--- config.mk ---
export PLATFORM = asap7
export DESIGN_NAME = dadda_pipe_reducer_flat
export DESIGN_NICKNAME = d
export VERILOG_FILES = /design/src/rtl/dadda_pkg.sv /design/src/rtl/dadda_pipe_reducer_if.sv /design/src/rtl/csa_row.sv /design/src/rtl/dadda_pipe_reducer.sv /design/src/flat_wrapper.sv
export SDC_FILE = /design/constraint.sdc
export NUM_CORES = 1
export LEC_CHECK = 0
export BUFFER_PORTS_ARGS = -buffer_cell BUFx3_ASAP7_75t_R
export CELL_PAD_IN_SITES_DETAIL_PLACEMENT = 1
export CELL_PAD_IN_SITES_GLOBAL_PLACEMENT = 1
export CORE_MARGIN = 2
export CORE_UTILIZATION = 36
export CORNER = TC
export CTS_BUF_LIST = BUFx4_ASAP7_75t_R BUFx8_ASAP7_75t_R
export CTS_CLUSTER_DIAMETER = 5
export DETAILED_ROUTE_END_ITERATION = 8
export GPL_TIMING_DRIVEN = 0
export PLACE_DENSITY_LB_ADDON = 0.08
export RECOVER_POWER = 25
export SLEW_MARGIN = 0
export SYNTH_ARGS = -nofsm -noshare
export SYNTH_HDL_FRONTEND = slang
export SYNTH_SLANG_ARGS = --single-unit
--- constraint.sdc ---
# times in ps, capacitances in fF
create_clock -name clk -period 265 [get_ports clk]
set_input_delay 79.5 -clock clk [delete_from_list [all_inputs] [get_ports clk]]
set_output_delay 79.5 -clock clk [all_outputs]
set_load 1 [all_outputs]
--- src/rtl/dadda_pkg.sv ---
// Shared constants and elaboration-time helpers for the pipelined Dadda-style reducer.
package dadda_pkg;

  localparam int unsigned MAX_OPERANDS = 8;

  function automatic int unsigned clog2(input int unsigned value);
    int unsigned res;
    int unsigned pow;
    res = 0;
    pow = 1;
    while (pow < value) begin
      pow = pow << 1;
      res++;
    end
    return res;
  endfunction

  function automatic int unsigned full_width(input int unsigned input_width,
                                             input int unsigned num_operands,
                                             input int unsigned shift_step);
    return input_width + (num_operands - 1) * shift_step + clog2(num_operands);
  endfunction

  // Each 3:2 level turns every full group of three vectors into two.
  function automatic int unsigned tree_levels(input int unsigned num_operands);
    int unsigned n;
    int unsigned lvl;
    n = num_operands;
    lvl = 0;
    while (n > 2) begin
      n = 2 * (n / 3) + (n % 3);
      lvl++;
    end
    return lvl;
  endfunction

  function automatic int unsigned level_count(input int unsigned num_operands,
                                              input int unsigned level);
    int unsigned n;
    n = num_operands;
    for (int unsigned i = 0; i < level; i++) begin
      n = 2 * (n / 3) + (n % 3);
    end
    return n;
  endfunction

  function automatic int unsigned level_offset(input int unsigned num_operands,
                                               input int unsigned level);
    int unsigned off;
    off = 0;
    for (int unsigned i = 0; i < level; i++) begin
      off += level_count(num_operands, i);
    end
    return off;
  endfunction

endpackage

--- src/rtl/dadda_pipe_reducer_if.sv ---
// Handshake bundle for dadda_pipe_reducer; out_sum exists only with DADDA_FINAL_ADD_EN.
interface dadda_pipe_reducer_if #(
  parameter int unsigned InputWidth  = 8,
  parameter int unsigned NumOperands = 3,
  parameter int unsigned OutputWidth = 12,
  parameter int unsigned TagWidth    = 4
);

  logic                              in_valid;
  logic                              in_ready;
  logic [NumOperands*InputWidth-1:0] in_operands;
  logic [TagWidth-1:0]               in_tag;
  logic                              out_valid;
  logic                              out_ready;
  logic [OutputWidth-1:0]            out_vector0;
  logic [OutputWidth-1:0]            out_vector1;
  logic [TagWidth-1:0]               out_tag;
`ifdef DADDA_FINAL_ADD_EN
  logic [OutputWidth-1:0]            out_sum;

  modport master (
    output in_valid, in_operands, in_tag, out_ready,
    input  in_ready, out_valid, out_vector0, out_vector1, out_tag, out_sum
  );

  modport slave (
    input  in_valid, in_operands, in_tag, out_ready,
    output in_ready, out_valid, out_vector0, out_vector1, out_tag, out_sum
  );
`else
  modport master (
    output in_valid, in_operands, in_tag, out_ready,
    input  in_ready, out_valid, out_vector0, out_vector1, out_tag
  );

  modport slave (
    input  in_valid, in_operands, in_tag, out_ready,
    output in_ready, out_valid, out_vector0, out_vector1, out_tag
  );
`endif

endinterface

--- src/rtl/csa_row.sv ---
// Word-level 3:2 compressor: bitwise full adders, carry vector pre-shifted left by one.
module csa_row #(
  parameter int unsigned Width = 12
) (
  input  logic [Width-1:0] a,
  input  logic [Width-1:0] b,
  input  logic [Width-1:0] c,
  output logic [Width-1:0] sum,
  output logic [Width-1:0] carry
);

  logic [Width-1:0] maj;

  assign sum   = a ^ b ^ c;
  assign maj   = (a & b) | (a & c) | (b & c);
  // The carry out of the top column falls off: results are modulo 2^Width.
  assign carry = maj << 1;

endmodule

--- src/rtl/dadda_pipe_reducer.sv ---
// Pipelined multi-operand reducer: operand register, 3:2 tree, carry-save register and,
// with DADDA_FINAL_ADD_EN defined, a registered carry-propagate stage.
module dadda_pipe_reducer
  import dadda_pkg::*;
#(
  parameter int unsigned InputWidth  = 8,
  parameter int unsigned NumOperands = 3,
  parameter int unsigned ShiftStep   = 2,
  parameter int unsigned OutputWidth = 12,
  parameter int unsigned TagWidth    = 4
) (
  input logic                 clk,
  input logic                 rst_n,
  dadda_pipe_reducer_if.slave bus
);

  localparam int unsigned Levels = tree_levels(NumOperands);
  localparam int unsigned Total  = level_offset(NumOperands, Levels + 1);
  localparam int unsigned Last   = level_offset(NumOperands, Levels);

  if (NumOperands < 2 || NumOperands > MAX_OPERANDS) begin : g_bad_cfg
    $error("dadda_pipe_reducer: NumOperands must be within 2..8");
  end

  logic                              a_valid_q;
  logic [NumOperands*InputWidth-1:0] a_ops_q;
  logic [TagWidth-1:0]               a_tag_q;
  logic                              b_valid_q;
  logic [OutputWidth-1:0]            b_vec0_q;
  logic [OutputWidth-1:0]            b_vec1_q;
  logic [TagWidth-1:0]               b_tag_q;
  logic                              in_fire;
  logic                              a_advance;
  logic                              b_leave;

  // All tree vectors, level by level; level l starts at level_offset(NumOperands, l).
  logic [OutputWidth-1:0] node [Total];

  for (genvar k = 0; k < NumOperands; k++) begin : g_operand
    assign node[k] = OutputWidth'(a_ops_q[k*InputWidth +: InputWidth]) << (k * ShiftStep);
  end

  for (genvar l = 1; l <= Levels; l++) begin : g_level
    localparam int unsigned Prev    = level_count(NumOperands, l - 1);
    localparam int unsigned PrevOff = level_offset(NumOperands, l - 1);
    localparam int unsigned Off     = level_offset(NumOperands, l);
    localparam int unsigned Groups  = Prev / 3;

    for (genvar g = 0; g < Groups; g++) begin : g_row
      csa_row #(
        .Width(OutputWidth)
      ) u_csa_row (
        .a    (node[PrevOff + 3*g]),
        .b    (node[PrevOff + 3*g + 1]),
        .c    (node[PrevOff + 3*g + 2]),
        .sum  (node[Off + 2*g]),
        .carry(node[Off + 2*g + 1])
      );
    end

    for (genvar r = 0; r < Prev % 3; r++) begin : g_pass
      assign node[Off + 2*Groups + r] = node[PrevOff + 3*Groups + r];
    end
  end

`ifdef DADDA_FINAL_ADD_EN
  logic                   c_valid_q;
  logic [OutputWidth-1:0] c_vec0_q;
  logic [OutputWidth-1:0] c_vec1_q;
  logic [OutputWidth-1:0] c_sum_q;
  logic [TagWidth-1:0]    c_tag_q;
  logic                   c_load;

  assign c_load  = !c_valid_q || bus.out_ready;
  assign b_leave = b_valid_q && c_load;

  always_ff @(posedge clk or negedge rst_n) begin
    if (!rst_n) begin
      c_valid_q <= 1'b0;
      c_vec0_q  <= '0;
      c_vec1_q  <= '0;
      c_sum_q   <= '0;
      c_tag_q   <= '0;
    end else begin
      if (c_load) c_valid_q <= b_valid_q;
      if (b_leave) begin
        c_vec0_q <= b_vec0_q;
        c_vec1_q <= b_vec1_q;
        c_sum_q  <= b_vec0_q + b_vec1_q;
        c_tag_q  <= b_tag_q;
      end
    end
  end

  assign bus.out_valid   = c_valid_q;
  assign bus.out_vector0 = c_vec0_q;
  assign bus.out_vector1 = c_vec1_q;
  assign bus.out_sum     = c_sum_q;
  assign bus.out_tag     = c_tag_q;
`else
  assign b_leave = b_valid_q && bus.out_ready;

  assign bus.out_valid   = b_valid_q;
  assign bus.out_vector0 = b_vec0_q;
  assign bus.out_vector1 = b_vec1_q;
  assign bus.out_tag     = b_tag_q;
`endif

  assign a_advance    = !b_valid_q || b_leave;
  assign bus.in_ready = !a_valid_q || a_advance;
  assign in_fire      = bus.in_valid && bus.in_ready;

  always_ff @(posedge clk or negedge rst_n) begin
    if (!rst_n) begin
      a_valid_q <= 1'b0;
      a_ops_q   <= '0;
      a_tag_q   <= '0;
    end else begin
      if (bus.in_ready) a_valid_q <= bus.in_valid;
      if (in_fire) begin
        a_ops_q <= bus.in_operands;
        a_tag_q <= bus.in_tag;
      end
    end
  end

  always_ff @(posedge clk or negedge rst_n) begin
    if (!rst_n) begin
      b_valid_q <= 1'b0;
      b_vec0_q  <= '0;
      b_vec1_q  <= '0;
      b_tag_q   <= '0;
    end else begin
      if (a_advance) b_valid_q <= a_valid_q;
      if (a_advance && a_valid_q) begin
        b_vec0_q <= node[Last];
        b_vec1_q <= node[Last + 1];
        b_tag_q  <= a_tag_q;
      end
    end
  end

endmodule

--- src/flat_wrapper.sv ---
// flat-port wrapper written by rule: the top's interface ports become plain ports
module dadda_pipe_reducer_flat import dadda_pkg::*;
#(
  parameter int unsigned InputWidth  = 8,
  parameter int unsigned NumOperands = 3,
  parameter int unsigned ShiftStep   = 2,
  parameter int unsigned OutputWidth = 12,
  parameter int unsigned TagWidth    = 4
)
  (clk, rst_n, bus_in_valid, bus_in_operands, bus_in_tag, bus_out_ready, bus_in_ready, bus_out_valid, bus_out_vector0, bus_out_vector1, bus_out_tag);
  dadda_pipe_reducer_if #(.InputWidth(InputWidth), .NumOperands(NumOperands), .OutputWidth(OutputWidth), .TagWidth(TagWidth)) bus_i ();
  input logic clk;
  input logic rst_n;
  input wire logic [$bits(bus_i.in_valid)-1:0] bus_in_valid;
  input wire logic [$bits(bus_i.in_operands)-1:0] bus_in_operands;
  input wire logic [$bits(bus_i.in_tag)-1:0] bus_in_tag;
  input wire logic [$bits(bus_i.out_ready)-1:0] bus_out_ready;
  output wire logic [$bits(bus_i.in_ready)-1:0] bus_in_ready;
  output wire logic [$bits(bus_i.out_valid)-1:0] bus_out_valid;
  output wire logic [$bits(bus_i.out_vector0)-1:0] bus_out_vector0;
  output wire logic [$bits(bus_i.out_vector1)-1:0] bus_out_vector1;
  output wire logic [$bits(bus_i.out_tag)-1:0] bus_out_tag;
  assign bus_i.in_valid = bus_in_valid;
  assign bus_i.in_operands = bus_in_operands;
  assign bus_i.in_tag = bus_in_tag;
  assign bus_i.out_ready = bus_out_ready;
  assign bus_in_ready = bus_i.in_ready;
  assign bus_out_valid = bus_i.out_valid;
  assign bus_out_vector0 = bus_i.out_vector0;
  assign bus_out_vector1 = bus_i.out_vector1;
  assign bus_out_tag = bus_i.out_tag;
  dadda_pipe_reducer #(.InputWidth(InputWidth), .NumOperands(NumOperands), .ShiftStep(ShiftStep), .OutputWidth(OutputWidth), .TagWidth(TagWidth)) u_core (.clk(clk), .rst_n(rst_n), .bus(bus_i));
endmodule
==> impl_metrics.env <==
export IMPL_cts_buffers=5
export IMPL_crit_family="flip-flops"
export IMPL_critPathCaptureType="output pin"
export IMPL_clock_tree_buffer_depth=2
export IMPL_clk_pin_slew_ps=30
export IMPL_drive_above_1_share_pct=36.8
export IMPL_fin_crit_sh_pct=99.4
export IMPL_setup_viol=0
export IMPL_wl_per_cell_um=1.85
export IMPL_yosysTopAreaCell="DFFASRHQNx1"
export IMPL_hpwl_um=581
export IMPL_slowest_delay_ps=67
export IMPL_cap_violations=0
export IMPL_start_util_pct=37.7
export IMPL_drv_slew=0
export IMPL_num_nets_final=388
export IMPL_ys_top_cells_by_area="DFFASRHQNx1, NOR2x1, AO21x2"
export IMPL_first_pass_iters=4
export IMPL_synthCells=229
export IMPL_fp_dieW_um=14.1
export IMPL_pin_count=62
export IMPL_dp_cells=414
export IMPL_worst_clock_skew_ps=4.74
export IMPL_portBuffers=57
export IMPL_ys_warnings_count=1
export IMPL_yosysTopAreaCellShare_pct=55.9
export IMPL_irDropWorstVdd_uv=3830
export IMPL_clk_latency_ps=59
export IMPL_p_total_w=0.000633
export IMPL_powerDensity_nw_per_um2=13400
export IMPL_core_area_um2=97.1
export IMPL_worstSetupStartpointType="flip-flop"
export IMPL_timing_slew_headroom_pct=21.8
export IMPL_area_growth_pct=28.8
export IMPL_min_period_ps=263
export IMPL_multi_input_area_um2=12.5
export IMPL_critPathKind="flip-flop to output pin"
export IMPL_tightest_slew_ps=250
export IMPL_ys_seq_area_share_pct=55.9
export IMPL_grt_max_degree=55
export IMPL_finalHoldWorstSlack_ps=28.8
export IMPL_tritoncts="done"
export IMPL_grt_pass1_wl_um=1260
export IMPL_final_cell_count_no_fill=425
export IMPL_cts_root_buf="BUFx4"
export IMPL_hold_viol_final=0
export IMPL_grt_use_total_pct=4.98
export IMPL_rsz0062_at_grt="true"
export IMPL_grt_pass1_vias=2309
export IMPL_grt_overflow=0
export IMPL_synth_ff_latch_count=54
export IMPL_synth_area_per_cell_um2=0.160
export IMPL_status="complete, no violations"
export IMPL_seq_area_um2=20.5
export IMPL_required_ps=186
export IMPL_p_leak_nw=30.2
export IMPL_cp_data_arrival_time_ps=184
export IMPL_num_vias=2357
export IMPL_post_cts_resize_count=0
export IMPL_htree_levels=2
export IMPL_via_per_inst=5.55
export IMPL_hp_class="primary input to flip-flop"
export IMPL_nFillCells=677
export IMPL_antenna_left=0
export IMPL_routabilityCongestion=0.520
export IMPL_synth_area_um2=36.6
export IMPL_drc=0
export IMPL_clock_sinks=54
export IMPL_slowest_stage="DFFASRHQNx1"
export IMPL_num_antenna_cells=0
export IMPL_clock_fmax_mhz=3800
export IMPL_dieArea_um2=198
export IMPL_rows=36
export IMPL_cp_buffers_inverters=1
export IMPL_cp_max_fo=2
export IMPL_yosys_cell_types_count=20
export IMPL_drtIter0Drc=37
export IMPL_path_cells="OR3x1, BUFx3"
export IMPL_routed_wl_um=788
export IMPL_chipHeight_um=14.1
[worst register-to-register path, stage delays in order (launching register included)]
cell	delay, ps
DFFASRHQNx1	65
BUFx3	28
NOR2x1	32
NOR2x1	35
BUFx3	40
AOI21x1	20
[what timing repair did]
| action | 4_1_cts | 5_1_grt |
|---|---|---|
| hold buffers | 0 | 0 |
| pin swaps | 1 | 1 |
| setup buffers | 3 | 1 |
| cloned | 0 | 0 |
| endpoints found under the hold margin | 0 | 0 |
| setup endpoints to repair | 1 | 1 |
[stage by stage]
stage	utilization [%]	area (µm²)	setup WS (ps)	setup TNS, ps
after floorplan	-	39.1	50.8	0
after global placement	47.5	46.2	9.18	0
after detailed placement	47.5	46.2	8.98	0
after CTS	48.7	47.3	-14.6	-14.6
after global routing	48.6	47.2	-6.31	-6.31
final	48.6	47.2	1.63	0
[routing by layer]
| layer | GRT usage, % | part of all wire, % | routed length, µm |
|---|---|---|---|
| M2 | 11.1 | 40 | 315 |
| M3 | 9.44 | 46 | 366 |
| M4 | 2.38 | 9.3 | 73 |
| M5 | 1.54 | 4.1 | 32 |
| M6 | 0 | 0 | 0 |
| M7 | 0 | 0 | 0 |
[sequential cells by signal (all words and copies together) (netlist names)]
name,count
u_core.a_ops_q,24
u_core.a_tag_q,4
u_core.bus.out_vector1,8
u_core.bus.out_valid,1
u_core.a_valid_q,1
u_core.bus.out_tag,4
u_core.bus.out_vector0,12
[Yosys cell counts]
master        n
DFFASRHQNx1  54
INVx1        38
NOR2x1       30
AO21x2       20
OA21x2       20
AOI21x1      16
BUFx2         9
AO21x1        8
OAI21x1       5
OR3x1         5
BUFx3         4
FAx1          4
OR4x1         4
XOR2x2        4
BUFx12f       3
BUFx6f        1
NAND2x1       1
OA31x2        1
TIEHIx1       1
TIELOx1       1
[area by class of cell]
cell class	count	share of cell area [%]
Tie cell	58	5.38
Clock buffer	6	1.45
Multi-Input combinational cell	118	26.4
Sequential cell	54	43.4
Inverter	38	3.52
Tap cell	72	4.45
Timing Repair Buffer	61	11.3
Buffer	16	3.80
Clock inverter	2	0.309
[report_power, final]
group          internal, W  switching (W)  total, W
clock network    0.0000499      0.0000770  0.000127
logic             0.000118      0.0000953  0.000213
registers         0.000262      0.0000305  0.000292
total             0.000430       0.000203  0.000633
[cell families (layout without fill, tap and decap cells)]
group | count (synthesis) | in the layout | synth area share [%]
xor+xnor | 4 | 4 | 1.75
other cells | 2 | 58 | 0.239
buf+inv | 55 | 123 | 9.83
simple gates | 40 | 40 | 9.71
fa+ha+maj | 4 | 4 | 2.23
compound gates | 70 | 70 | 20.3
flops | 54 | 54 | 55.9
[worst paths after layout]
check	startpoint	endpoint	slack [ps]	depth (start not counted)
max reg2reg	u_core.bus.out_valid	u_core.bus.out_vector0[5]	27	5
max in group asynchronous	rst_n	u_core.bus.out_vector1[9]	148	1
min in group asynchronous	rst_n	u_core.bus.out_vector1[7]	62	1
min reg2reg	u_core.bus.out_vector1[9]	u_core.bus.out_vector1[9]	55	1
min	bus_out_ready	u_core.bus.out_valid	29	2
max	u_core.a_valid_q	bus_in_ready	2	2
[layout by cell type, fill, tap and decap left out]
cell / synthesis / final
BUFx8: 0 / 1
OA31x2: 1 / 1
OA21x2: 20 / 20
INVx4: 0 / 1
NAND2x1: 1 / 1
BUFx4: 0 / 5
INVx1: 38 / 38
NOR2x1: 30 / 30
INVx2: 0 / 1
AOI21x1: 16 / 16
BUFx12f: 3 / 3
AO21x2: 20 / 20
FAx1: 4 / 4
BUFx3: 4 / 64
AO21x1: 8 / 8
OR3x1: 5 / 5
XOR2x2: 4 / 4
OAI21x1: 5 / 5
TIEHIx1: 1 / 54
DFFASRHQNx1: 54 / 54
OR4x1: 4 / 4
BUFx2: 9 / 10
TIELOx1: 1 / 4
Power figures use the tool's default switching activity.
